### config.mk
export PLATFORM = ihp-sg13g2
export DESIGN_NAME = fetch_queue
export DESIGN_NICKNAME = d
export VERILOG_FILES = /design/src/rtl/fetch_queue.sv
export SDC_FILE = /design/constraint.sdc
export NUM_CORES = 1
export LEC_CHECK = 0
export BUFFER_PORTS_ARGS = -buffer_cell sg13g2_buf_2
export CORE_MARGIN = 17
export CORE_UTILIZATION = 55
export DETAILED_ROUTE_END_ITERATION = 6
export PLACE_DENSITY = 0.84
export SLEW_MARGIN = 5
export SYNTH_ARGS = -nofsm -noshare
export SYNTH_HDL_FRONTEND = slang
export SYNTH_SLANG_ARGS = --single-unit
### constraint.sdc
create_clock -name iClk -period 7.1 [get_ports iClk]
set_input_delay 0.71 -clock iClk [delete_from_list [all_inputs] [get_ports iClk]]
set_output_delay 0.71 -clock iClk [all_outputs]
set_load 0.05 [all_outputs]
### src/rtl/fetch_queue.sv
// fetch_queue: PC generator, instruction-RAM request port and prefetch FIFO
// with a valid/ready handshake to decode.
//
// Requests are issued against a credit that counts queued entries plus
// in-flight RAM reads. The FIFO can therefore never overflow, whatever the
// RAM latency or decode back-pressure.
//
// A redirect flushes the queue and drops any returning data. Requests restart
// from the new PC on the following cycle.
//
// Optional feature, macro FETCH_MISALIGN_CHK_EN:
//   A redirect to a target that is not word-aligned halts fetch and raises
//   oMisalign. The halt holds until the next aligned redirect or reset.
//   Without the macro, the redirect target's low two bits are forced to zero
//   and oMisalign is tied low.
module fetch_queue #(
  parameter int unsigned       cXLEN       = 32,
  parameter int unsigned       cAddrW      = 10,
  parameter int unsigned       cFifoDepth  = 4,
  parameter int unsigned       cRamLatency = 1,
  parameter logic [cXLEN-1:0]  cResetPc    = '0
) (
  input  logic              iClk,
  input  logic              iRst,
  input  logic              iRedirectValid,
  input  logic [cXLEN-1:0]  iRedirectPc,
  input  logic              iInstrReady,
  output logic              oInstrValid,
  output logic [cXLEN-1:0]  oInstr,
  output logic [cXLEN-1:0]  oCurPc,
  output logic              oMemEn,
  output logic [cAddrW-1:0] oMemAddr,
  input  logic [cXLEN-1:0]  iMemData,
  output logic              oMisalign
);

  localparam int unsigned cPtrW  = $clog2(cFifoDepth);
  localparam int unsigned cCntW  = $clog2(cFifoDepth + 1);
  localparam int unsigned cCredW = $clog2(cFifoDepth + cRamLatency + 1) + 1;

  if (((cFifoDepth & (cFifoDepth - 1)) != 0) || (cFifoDepth < cRamLatency + 1) ||
      (cRamLatency < 1) || (cRamLatency > 4) || (cAddrW + 2 > cXLEN)) begin : g_cfg_err
    $error("fetch_queue: illegal cFifoDepth/cRamLatency/cAddrW combination");
  end

  // Architectural state
  logic [cXLEN-1:0]       r_fetch_pc;
  logic [cRamLatency-1:0] r_trk_vld;
  logic [cXLEN-1:0]       r_trk_pc [cRamLatency];
  logic [cXLEN-1:0]       r_fifo_data [cFifoDepth];
  logic [cXLEN-1:0]       r_fifo_pc [cFifoDepth];
  logic [cPtrW-1:0]       r_rd_ptr;
  logic [cPtrW-1:0]       r_wr_ptr;
  logic [cCntW-1:0]       r_count;

  logic [cXLEN-1:0]  w_redir_pc;
  logic              w_halt;
  logic              w_valid;
  logic              w_pop;
  logic              w_push;
  logic              w_issue;
  logic [cCredW-1:0] w_inflight;
  logic [cCredW-1:0] w_occ;

`ifdef FETCH_MISALIGN_CHK_EN
  logic r_halt;

  // Halt on a misaligned redirect target; any aligned redirect resumes fetch
  always_ff @(posedge iClk or posedge iRst) begin
    if (iRst) begin
      r_halt <= 1'b0;
    end else if (iRedirectValid) begin
      r_halt <= (iRedirectPc[1:0] != 2'b00);
    end
  end

  assign w_redir_pc = iRedirectPc;
  assign w_halt     = r_halt;
`else
  assign w_redir_pc = iRedirectPc & ~cXLEN'(3);
  assign w_halt     = 1'b0;
`endif

  assign oMisalign = w_halt;

  // Count tracker stages holding a live request
  always_comb begin
    w_inflight = '0;
    for (int i = 0; i < int'(cRamLatency); i++) begin
      w_inflight = w_inflight + cCredW'(r_trk_vld[i]);
    end
  end

  assign w_valid = (r_count != '0);
  assign w_pop   = w_valid & iInstrReady;
  assign w_push  = r_trk_vld[cRamLatency-1];
  assign w_occ   = cCredW'(r_count) + w_inflight;
  // credit = depth - occ + pop > 0; reset gating keeps oMemEn low while iRst is high
  assign w_issue = !iRst && !iRedirectValid && !w_halt &&
                   ((w_occ < cCredW'(cFifoDepth)) || w_pop);

  assign oMemEn      = w_issue;
  assign oMemAddr    = w_issue ? r_fetch_pc[cAddrW+1:2] : '0;
  assign oInstrValid = w_valid;
  assign oInstr      = w_valid ? r_fifo_data[r_rd_ptr] : '0;
  assign oCurPc      = w_valid ? r_fifo_pc[r_rd_ptr] : '0;

  // Fetch PC: redirect wins, otherwise step one word per issued request
  always_ff @(posedge iClk or posedge iRst) begin
    if (iRst) begin
      r_fetch_pc <= cResetPc;
    end else if (iRedirectValid) begin
      r_fetch_pc <= w_redir_pc;
    end else if (w_issue) begin
      r_fetch_pc <= r_fetch_pc + cXLEN'(4);
    end
  end

  // In-flight tracker: one stage per RAM latency cycle, cleared by redirect
  always_ff @(posedge iClk or posedge iRst) begin
    if (iRst) begin
      r_trk_vld <= '0;
      for (int i = 0; i < int'(cRamLatency); i++) begin
        r_trk_pc[i] <= '0;
      end
    end else begin
      r_trk_vld[0] <= w_issue;
      r_trk_pc[0]  <= r_fetch_pc;
      for (int i = 1; i < int'(cRamLatency); i++) begin
        r_trk_vld[i] <= r_trk_vld[i-1] & ~iRedirectValid;
        r_trk_pc[i]  <= r_trk_pc[i-1];
      end
    end
  end

  // Prefetch FIFO: push from the exiting tracker stage, pop on decode handshake
  always_ff @(posedge iClk or posedge iRst) begin
    if (iRst) begin
      r_rd_ptr <= '0;
      r_wr_ptr <= '0;
      r_count  <= '0;
      for (int i = 0; i < int'(cFifoDepth); i++) begin
        r_fifo_data[i] <= '0;
        r_fifo_pc[i]   <= '0;
      end
    end else if (iRedirectValid) begin
      r_rd_ptr <= '0;
      r_wr_ptr <= '0;
      r_count  <= '0;
    end else begin
      if (w_push) begin
        r_fifo_data[r_wr_ptr] <= iMemData;
        r_fifo_pc[r_wr_ptr]   <= r_trk_pc[cRamLatency-1];
        r_wr_ptr              <= r_wr_ptr + cPtrW'(1);
      end
      if (w_pop) begin
        r_rd_ptr <= r_rd_ptr + cPtrW'(1);
      end
      case ({w_push, w_pop})
        2'b10:   r_count <= r_count + cCntW'(1);
        2'b01:   r_count <= r_count - cCntW'(1);
        default: r_count <= r_count;
      endcase
    end
  end

endmodule

* Word-level counts from Yosys, hierarchy flattened *
Cells that the tools add are included.

storage, ports and cells
  memory bits (writable) = 0
  latch bits = 0
  flip-flop bits (word level) = 328
  memory bits (read-only) = 0
  logic and storage cells = 63
  memories kept = 0
  input bits = 68
  output and inout port bits = 77

cells by class
  divide/modulo/power cells = 0
  equality and inequality tests = 2
  add/subtract/negate cells = 6
  muxes and demuxes = 21
  order comparisons = 4
  reductions and logical operators = 12
  bitwise operators = 4
  shifts and indexed selects = 0
  multipliers = 0

operators by type and width
  cell                     number
  $mux W32                 9
  $bwmux W128              2
  $bmux W32 S2             2
  $demux W32 S2            1
  $add A32 B3 Y32 const B  1
  $mux W10                 1
  $mux W2                  4
  $ge A3 B3 Y1 const B     2
  $not A2 Y3               2
  $pmux W3 S2              1
  $reduce_bool A2 Y1       3
  $reduce_bool A3 Y1       2
  $add A2 B1 Y2 const B    2
  $add A3 B1 Y4            1
  $lt A4 B3 Y1 const B     1
  $add A3 B1 Y3 const B    1
  $logic_and A1 B1 Y1      3
  $lt A3 B1 Y1 const B     1
  $mux W3                  1
  $sub A3 B1 Y3 const B    1
  $eq A2 B1 Y1 const B     1
  $eq A2 B2 Y1 const B     1
  $logic_not A1 Y1         2
  $reduce_and A2 Y1        1
  3 further kinds          3

* Longest topological paths before layout *
Gate-level depths: netlist of the first run.

  depth in word-level cells = 6
  depth in mapped cells = 8
  depth with buffers taken out = 5

* Worst setup path after synthesis of the first run *
Ideal clock, no wire load.

  path kind = input port to output port
  from = in iInstrReady
  to = out oMemAddr[0]
  arrival = 1.695 ns
  required time = 6.390 ns
  cell stages on the path = 7
  path buffers = 3
  setup slack = 4.695 ns
  cell sequence = buf_4 > nor2b_1 > a221oi_1 > buf_4 > nor2b_1 > buf_2 > and2_1

between the ends
  cells in the longest elaborated chain, start to end = 4

ends and longest elaborated chain
  item                 line  text
  from (decl)          27    input logic iInstrReady,
  $and A1 B1 Y1        95    assign w_pop = w_valid & iInstrReady;
  $logic_or A1 B1 Y1   100   ((w_occ < cCredW'(cFifoDepth)) || w_pop);
  $logic_and A1 B1 Y1  99    assign w_issue = !iRst && !iRedirectValid && !w_halt &&
  net oMemEn           31    output logic oMemEn,
  $mux W10             103   assign oMemAddr = w_issue ? r_fetch_pc[cAddrW+1:2] : '0;
  to (decl)            32    output logic [cAddrW-1:0] oMemAddr,

The timed path passes the listed nets, and every way through them passes these cells.

* Worst setup path after layout of the first run *
  from = reg r_rd_ptr[0]
  to = out oInstr[23]

between the ends
  cells in the longest elaborated chain, start to end = 5

ends and longest elaborated chain
  item                                          line  text
  from (decl)                                   52    logic [cPtrW-1:0] r_rd_ptr;
  from (signal assigned)                        157   r_rd_ptr <= r_rd_ptr + cPtrW'(1);
  $not A2 Y3 (implied by the code)              105   assign oInstr = w_valid ? r_fifo_data[r_rd_ptr] : '0;
  $bmux W32 S2                                  105
  $mux W32 (implied by the code) (2 in series)  105
  $mux W32                                      105
  to (decl)                                     29    output logic [cXLEN-1:0] oInstr,

Every way passes these cells. The select of a mux whose other input is x is not followed.

==> flow_summary.ini, run 1 <==
[outcome]
outcome = completed

[pwr]
powerDensity_nw_per_um2 = 170
vdd_drop_max_mv = 1.61
power_leakage_nw = 1260
total_power_mw = 4.99

[critical_path]
crit_cells = 6
start_kind = flip-flop
critPathMaxFanout = 8
r2r_setup_slack_ps = 4970
r2r-end = r_fifo_data[39]
reg2reg_depth = 9
critPathMostFrequentCell = buf_1
cp-end-kind = output pin
cp-endpoint = oInstr[23]
cp_num_buf_inv = 4
max_stage_delay_ps = 390
critPathLaunch = r_rd_ptr[0]
crit_type = flip-flop to output pin
critPathSlowestCell = buf_1
cp_top_family = buffers and inverters
cp.required_ps = 6390
critPathArrivalTime_ps = 2390
crit_chain = buf_1 > buf_1 > buf_1 > mux4_1 > nor2b_1 > buf_2
rr_startpoint = r_trk_vld

[floorplanning]
fp.dieArea_sq_um = 63000
initial_utilization = 0.565
tap-cell-count = 0
core_area_sq_um = 45800
placementRows = 56
die_w_microns = 251
die_h_microns = 251
io_pins = 145

[cells_and_area]
drive_gt1_frac = 0.157
final_area_sq_um = 29400
layout_commonest_cell = dfrbpq_1
area_growth_pct = 13.7
layout_common_cells = dfrbpq_1 (316), mux2_1 (254), buf_2 (139)
instances_no_fill = 1239
n_antenna_cell = 0
layout.nets = 1308

[timing]
period_share = 0.436
worstMarginPinSlew_ps = 592
fin_crit_ps = 3100
rsz0062_at_grt = no
drv_slew = 0
relSlewSlack = 0.764
skew_ps = 6.54
hold_viol = 0
fmax_mhz = 323
drv_fanout = 0
setup_viol = 0
finalSetupTns_ps = 0
hold_ws_ps = 221

[hold_path]
holdCritPathClass = flip-flop to flip-flop

[grt]
antenna_found_initial = 0
grt_overflow = 0
grt_pass1_wl_microns = 67500
grt_pass1_vias = 9240
track_usage = 0.0906
grt_max_degree = 9

[logic_synthesis]
synth_top_flop_cell = dfrbpq_1
yosys-top-cells-area = dfrbpq_1 (60%), mux2_1 (18%), mux4_1 (9.1%), nor2b_1 (2.4%), buf_2 (1.3%)
synthesis.area_sq_um = 25900
yosys_warnings = 1
ys_seq_area_frac = 0.598
ys_ff_latch = 316
synth_cell_types = 33
synth_top_area_cell = dfrbpq_1
syn_inst = 993
synth_top_area_share = 0.598
syn_area_per_cell_sq_um = 26.1

[routing]
drtIter0Drc = 469
vias = 8571
routed_wl_microns = 43400
via_per_inst = 6.92
ant_nets = 0
drc_errors = 0
wl_per_cell_microns = 35.0
drtPass1Iterations = 4

[clock_network]
cts_buffer_depth = 3
cts_setup_buffers = 0
cts_resized = 0
clock_tree.root_cell = buf_8
hold_buffers = 0
clkTransAtPathRegs_ps = 30
clk_latency_ps = 300
cts.htree.levels = 3
clkSinkCount = 316
cts_tree = built
cts_buffers = 49

[place]
dp_hpwl_microns = 32200
portBuffers = 139
gp_congestion = 0.511
placed_area_sq_um = 27400
dp_cells = 1189

[job]
maxCapViolCount = 0
[registers in the layout, summed over array words and instances, names as in the netlist]
| register | count |
|---|---|
| r_fetch_pc | 30 |
| r_rd_ptr | 2 |
| r_trk_vld | 1 |
| r_wr_ptr | 2 |
| r_fifo_pc | 120 |
| r_trk_pc | 30 |
| r_fifo_data | 128 |
| r_count | 3 |
[how the worst min path moves through the flow]
stage                         from           end  slack, ps  cells after the start
CTS                 r_fetch_pc[31]  r_trk_pc[31]        230                      0
detailed placement  r_fetch_pc[31]  r_trk_pc[31]        220                      0
floorplan           r_fetch_pc[30]  r_trk_pc[30]        200                      0
global placement    r_fetch_pc[24]  r_trk_pc[24]        220                      0
global route        r_fetch_pc[31]  r_trk_pc[31]        240                      0
finish              r_fetch_pc[31]  r_trk_pc[31]        220                      0
[layout make-up]
type / instances / area, sq um
flip-flops and latches: 316 / 15500
clock buffers: 49 / 2030
clock inverters: 1 / 10.9
multi-input cells: 585 / 9610
inverters: 12 / 65.3
tie cells: 3 / 21.8
fillers: 1971 / 16400
repair buffers: 273 / 2230
[per-layer routing]
metal	routed length, microns	vias up	GRT usage	share of wire
Metal1	-	4378	-	-
Metal2	23400	4055	0.229	0.54
Metal3	19100	138	0.141	0.44
Metal4	853	0	0.000895	0.020
Metal5	0	-	0	0
[cell families (layout without fill, tap and decap cells)]
kind of cell / count (synthesis) / count (layout) / synth area share
muxes: 318 / 318 / 0.271
DFF: 316 / 316 / 0.598
and+or+nand+nor: 203 / 203 / 0.0711
buffers and inverters: 91 / 335 / 0.0308
AOI/OAI and AO/OA: 37 / 37 / 0.0142
xor gates and xnor gates: 27 / 27 / 0.0151
other: 1 / 3 / 0.000280
[synthesized netlist by cell type, drive strengths merged, types with 2 or more instances]
master	number
xor2	14
inv	12
nor4	9
xnor2	13
nor3	12
mux2	256
a22oi	3
and3	4
mux4	62
buf	79
nand2b	7
and4	2
a221oi	4
dfrbpq	316
nand3	13
nor2b	68
nor2	16
o21ai	22
nand2	39
a21oi	7
nand4	11
and2	19
[power breakdown]
part | switching (mW) | internal [mW] | total (mW)
clock | 0.493 | 0.910 | 1.40
combinational | 0.296 | 0.370 | 0.666
sequential | 0.124 | 2.80 | 2.92
total | 0.913 | 4.08 | 4.99
[through the flow]
stage	util	setup WS [ps]
after global placement	0.598	4210
after CTS	0.643	3950
after global routing	0.643	3820
final	0.643	4000
after detailed placement	0.598	4180
after floorplan	-	856
No activity file was read; power rests on OpenSTA's default activity.
==> inputs of run 2 (changes only) <==
==> constraint.sdc (replaced) <==
create_clock -name iClk -period 2.95 [get_ports iClk]
set_input_delay 0.295 -clock iClk [delete_from_list [all_inputs] [get_ports iClk]]
set_output_delay 0.295 -clock iClk [all_outputs]
set_load 0.05 [all_outputs]
==> flow_summary.ini, run 2 (synthesis results as in run 1) <==
[outcome]
outcome = completed

[floorplanning]
initial_utilization = 0.565
tap-cell-count = 0
die_h_microns = 251
core_area_sq_um = 45800
die_w_microns = 251
io_pins = 145
placementRows = 56
fp.dieArea_sq_um = 63000

[clock_network]
cts_buffers = 49
clkSinkCount = 316
cts_tree = built
clock_tree.root_cell = buf_8
cts_resized = 0
clkTransAtPathRegs_ps = 30
cts.htree.levels = 3
cts_buffer_depth = 3
cts_setup_buffers = 0
clk_latency_ps = 300
hold_buffers = 0

[critical_path]
cp.required_ps = 2650
r2r_setup_slack_ps = 1210
critPathArrivalTime_ps = 1830
crit_type = flip-flop to output pin
start_kind = flip-flop
critPathMaxFanout = 8
cp-end-kind = output pin

[grt]
track_usage = 0.0894
grt_max_degree = 9
antenna_found_initial = 0
grt_pass1_vias = 9205
grt_overflow = 0
grt_pass1_wl_microns = 66800

[pwr]
clockPowerShare = 0.280
power_leakage_nw = 1250
p_seq_frac = 0.586
pwr-share-comb = 0.134
total_power_mw = 12.0
intPower_mw = 9.82
switching_share = 0.181
p_switching_mw = 2.17
vdd_drop_max_mv = 4.43
powerDensity_nw_per_um2 = 406

[routing]
drtIter0Drc = 373
vias = 8357
wl_per_cell_microns = 34.5
via_per_inst = 6.71
ant_nets = 0
routed_wl_microns = 43000
drtPass1Iterations = 4
drc_errors = 0
wl_metal2_microns = 23400
wl_metal3_microns = 18900
metal4_length_microns = 681

[timing]
hold_viol = 0
drv_fanout = 0
relSlewSlack = 0.785
fmax_mhz = 470
skew_ps = 8.50
period_share = 0.722
fin_crit_ps = 2130
hold_ws_ps = 156
setup_viol = 0
worstMarginPinSlew_ps = 539
finalSetupTns_ps = 0
drv_slew = 0
rsz0062_at_grt = no

[cells_and_area]
layout_commonest_cell = dfrbpq_1
area_growth_pct = 14.0
num-fill-cells = 1973
drive_gt1_frac = 0.165
seq_area_sq_um = 15500
largest_register = r_fifo_data
multi_input_area_sq_um = 9610
layout_common_cells = dfrbpq_1 (316), mux2_1 (254), buf_2 (149)
layout.nets = 1314
n_antenna_cell = 0
reg.largest.list = r_fifo_data x128, r_fifo_pc x120
largest_register_ffs = 128

[job]
maxCapViolCount = 0

[place]
gp_congestion = 0.510
portBuffers = 139
dp_hpwl_microns = 32200

[hold_path]
holdCritPathClass = primary input to flip-flop
-- run 2: power groups by stage --
stage          Combinational (mW)  Clock [mW]  Sequential, mW
6_report                     1.60        3.36            7.03
5_1_grt                      1.71        3.55            7.09
4_1_cts                      1.62        3.39            7.03
3_5_place_dp                 1.60           0            7.07
3_3_place_gp                 1.58           0            7.04
2_1_floorplan                1.29           0            6.96
-- run 2: through the flow --
step	setup slack (ps)	instances	instance area, sq um	util
finish	821	1245	29500	0.644
global placement	1060	1195	27500	0.600
detailed placement	1030	1195	27500	0.600
CTS	774	1245	29500	0.644
global route	694	1245	29500	0.644
floorplan	1070	995	25900	-
-- run 2: layout make-up --
cell class	count	area share
sequential	316	0.524
multi-input combinational	585	0.326
timing repair buffer	279	0.0778
clock buffer	49	0.0687
inverter	12	0.00240
tie	3	0.000738
clock inverter	1	0.000369
-- run 2: routing by layer --
| metal | vias up | share of wire | GRT usage |
|---|---|---|---|
| Metal1 | 4375 | - | - |
| Metal2 | 3872 | 0.54 | 0.225 |
| Metal3 | 110 | 0.44 | 0.140 |
| Metal4 | 0 | 0.016 | 0.00103 |
| Metal5 | - | 0 | 0 |
-- run 2: critical path, stage by stage (launching register included) --
cell	delay [ps]
dfrbpq_1	390
buf_2	250
buf_1	330
mux4_1	340
nor2b_1	90
buf_2	140
-- run 2: worst paths after layout --
path,depth (start not counted),start,endpoint
min in group asynchronous,3,iRst,r_fifo_data[54]
max,5,r_rd_ptr[0],oInstr[10]
max in group asynchronous,6,iRst,r_fifo_pc[3]
min reg2reg,0,r_fetch_pc[24],r_trk_pc[24]
min,3,iRedirectPc[15],r_fetch_pc[15]
max reg2reg,5,r_fetch_pc[4],r_fetch_pc[31]
==> inputs of run 3 (changes only) <==
--- a/config.mk
+++ b/config.mk
@@ -5,6 +5,7 @@
 export SDC_FILE = /design/constraint.sdc
 export NUM_CORES = 1
 export LEC_CHECK = 0
+export ABC_AREA = 1
 export BUFFER_PORTS_ARGS = -buffer_cell sg13g2_buf_2
 export CORE_MARGIN = 17
 export CORE_UTILIZATION = 55
==> constraint.sdc (replaced) <==
create_clock -name iClk -period 2.1 [get_ports iClk]
set_input_delay 0.21 -clock iClk [delete_from_list [all_inputs] [get_ports iClk]]
set_output_delay 0.21 -clock iClk [all_outputs]
set_load 0.05 [all_outputs]
==> flow_summary.ini, run 3 <==
[critical_path]
crit_type = flip-flop to flip-flop
crit_chain = nand3_1 > nor3_2 > nand4_1 > buf_2 > nor3_2 > nand4_1 > nor3_2 > nand4_1 > nor3_2 > nand4_1 > nor3_2 > buf_1 > inv_2 > o21ai_1 > o21ai_1
critPathMostFrequentCell = nor3_2
critPathSlowestCell = nor3_2
cp-end-kind = flip-flop
max_stage_delay_ps = 190
cp.required_ps = 2280
start_kind = flip-flop
critPathMaxFanout = 5
critPathArrivalTime_ps = 2240

[timing]
fin_crit_ps = 2060
finalSetupTns_ps = 0
rsz0062_at_grt = yes
setup_viol = 0
fmax_mhz = 486
drv_slew = 0
period_share = 0.980
relSlewSlack = 0.799
drv_fanout = 0
hold_viol = 0
worst_slack_ps = 42.0
worstMarginPinSlew_ps = 505
hold_ws_ps = 108
skew_ps = 6.88

[clock_network]
hold_buffers = 0
clock_tree.root_cell = buf_8
clkTransAtPathRegs_ps = 30
cts_buffer_depth = 3
clkSinkCount = 316
cts.htree.levels = 3
cts_buffers = 49
clk_latency_ps = 300
cts_tree = built

[logic_synthesis]
yosys.area_share.simple = 0.171
yosys-top-cells-area = dfrbpq_1 (59%), o21ai_1 (12%), nand2_1 (7.8%), a21oi_1 (4.5%), nand2b_1 (4.5%)
synth-xor-area-share = 0.00439
yosys.cell_count.top_type = o21ai_1
synth_top_flop_cell = dfrbpq_1
synth_compound_area_frac = 0.172
synth_top_area_share = 0.585
synth_common_cells = o21ai_1 (338), dfrbpq_1 (316), nand2_1 (285)
ys_ff_latch = 316
synth_top_area_cell = dfrbpq_1
synth_cell_types = 23
synthesis.area_sq_um = 26500
syn_area_per_cell_sq_um = 16.0
muxShareOfSynthArea = 0
syn_inst = 1652
ys_seq_area_frac = 0.585
synth_comb_area_leader = compound AO/OA/AOI/OAI gates
yosys_warnings = 1

[hold_path]
holdCritPathClass = primary input to flip-flop

[floorplanning]
placementRows = 57
die_h_microns = 253
fp.dieArea_sq_um = 64200
io_pins = 145
core_area_sq_um = 47200
initial_utilization = 0.561
die_w_microns = 253
tap-cell-count = 0

[cells_and_area]
area_growth_pct = 16.5
reg.largest.list = r_fifo_data x128, r_fifo_pc x120
largest_register_ffs = 128
instances_no_fill = 1977
layout_common_cells = o21ai_1 (338), dfrbpq_1 (312), nand2_1 (284)
largest_register = r_fifo_data
layout_commonest_cell = o21ai_1
layout.nets = 2046
n_antenna_cell = 0
final_area_sq_um = 30800
drive_gt1_frac = 0.118

[grt]
grt_pass1_wl_microns = 80600
antenna_found_initial = 0
grt_overflow = 0
grt_pass1_vias = 12500
grt_max_degree = 9
track_usage = 0.101

[routing]
wl_per_cell_microns = 25.6
via_per_inst = 6.27
drtIter0Drc = 721
vias = 12400
drc_errors = 0
routed_wl_microns = 50600
drtPass1Iterations = 5
ant_nets = 0

[place]
dp_hpwl_microns = 37200
gp_congestion = 0.522
placed_area_sq_um = 28700
post-place-ws_ps = 3.05
dp_cells = 1917
portBuffers = 139

[pwr]
p_switching_mw = 4.87
vdd_drop_max_mv = 10.1
intPower_mw = 14.2
pwr-share-comb = 0.217
powerDensity_nw_per_um2 = 619
switching_share = 0.255
clockPowerShare = 0.249
p_seq_frac = 0.533
power_leakage_nw = 1240

[outcome]
outcome = completed

[job]
maxCapViolCount = 0
## run 3: path summary, 6_finish.rpt
check / from / cells past startpoint / slack, ps / to
max: r_fetch_pc[4] / 15 / 40 / r_fetch_pc[28]
min: iRedirectPc[8] / 3 / 110 / r_fetch_pc[8]
max reg2reg: r_fetch_pc[4] / 15 / 40 / r_fetch_pc[28]
min reg2reg: r_fetch_pc[2] / 0 / 220 / r_trk_pc[2]
max in group asynchronous: iRst / 7 / 780 / r_fifo_data[102]
min in group asynchronous: iRst / 3 / 260 / r_trk_pc[3]
## run 3: cell type report
| type | instances | area, sq um |
|---|---|---|
| tie | 3 | 21.8 |
| clock inverter | 1 | 10.9 |
| multi-input combinational | 1055 | 9190 |
| fill | 2214 | 16300 |
| timing repair buffer | 396 | 3200 |
| sequential | 316 | 15500 |
| clock buffer | 49 | 2030 |
| inverter | 157 | 875 |
## run 3: repair_timing
action | CTS | global route
endpoints found under the setup margin | 10 | 34
setup buffers | 2 | 8
cloned | 0 | 0
pin swaps | 0 | 4
resized for setup | 2 | 12
## run 3: per-stage QoR
| step | power (mW) | util |
|---|---|---|
| after floorplan | 13.0 | - |
| final | 19.1 | 0.653 |
| after global routing | 19.8 | 0.653 |
| after CTS | 19.1 | 0.651 |
| after global placement | 14.2 | 0.608 |
| after detailed placement | 14.3 | 0.608 |
## run 3: kinds of logic (layout without fill, tap and decap cells)
kind of cell / count (synthesis) / count (layout)
DFF: 316 / 316
xor gates and xnor gates: 8 / 8
AOI/OAI and AO/OA: 495 / 495
buffers and inverters: 280 / 603
and+or+nand+nor: 552 / 552
other: 1 / 3
## run 3: worst max-delay path: cells and delay by family, from the launching register on
| kind | cells | cell delay (ps) |
|---|---|---|
| AO/OA/AOI/OAI | 2 | 170 |
| buffers and inverters | 3 | 270 |
| AND/OR/NAND/NOR | 10 | 1320 |
| flip-flops | 1 | 180 |
## run 3: layer usage
layer   GRT usage  wire length, microns  vias to the layer above
Metal5          0                    18                        -
Metal3      0.160                 22200                      357
Metal4   0.000606                  1750                        3
Metal1          -                     -                     6337
Metal2      0.255                 26600                     5705
## run 3: power by group through the flow
| stage | Sequential, mW | Clock (mW) | Combinational [mW] |
|---|---|---|---|
| final | 10.2 | 4.76 | 4.15 |
| after global routing | 10.3 | 4.98 | 4.52 |
| after CTS | 10.2 | 4.78 | 4.15 |
| after detailed placement | 10.2 | 0 | 4.10 |
| after global placement | 10.2 | 0 | 4.00 |
| after floorplan | 10.1 | 0 | 2.91 |
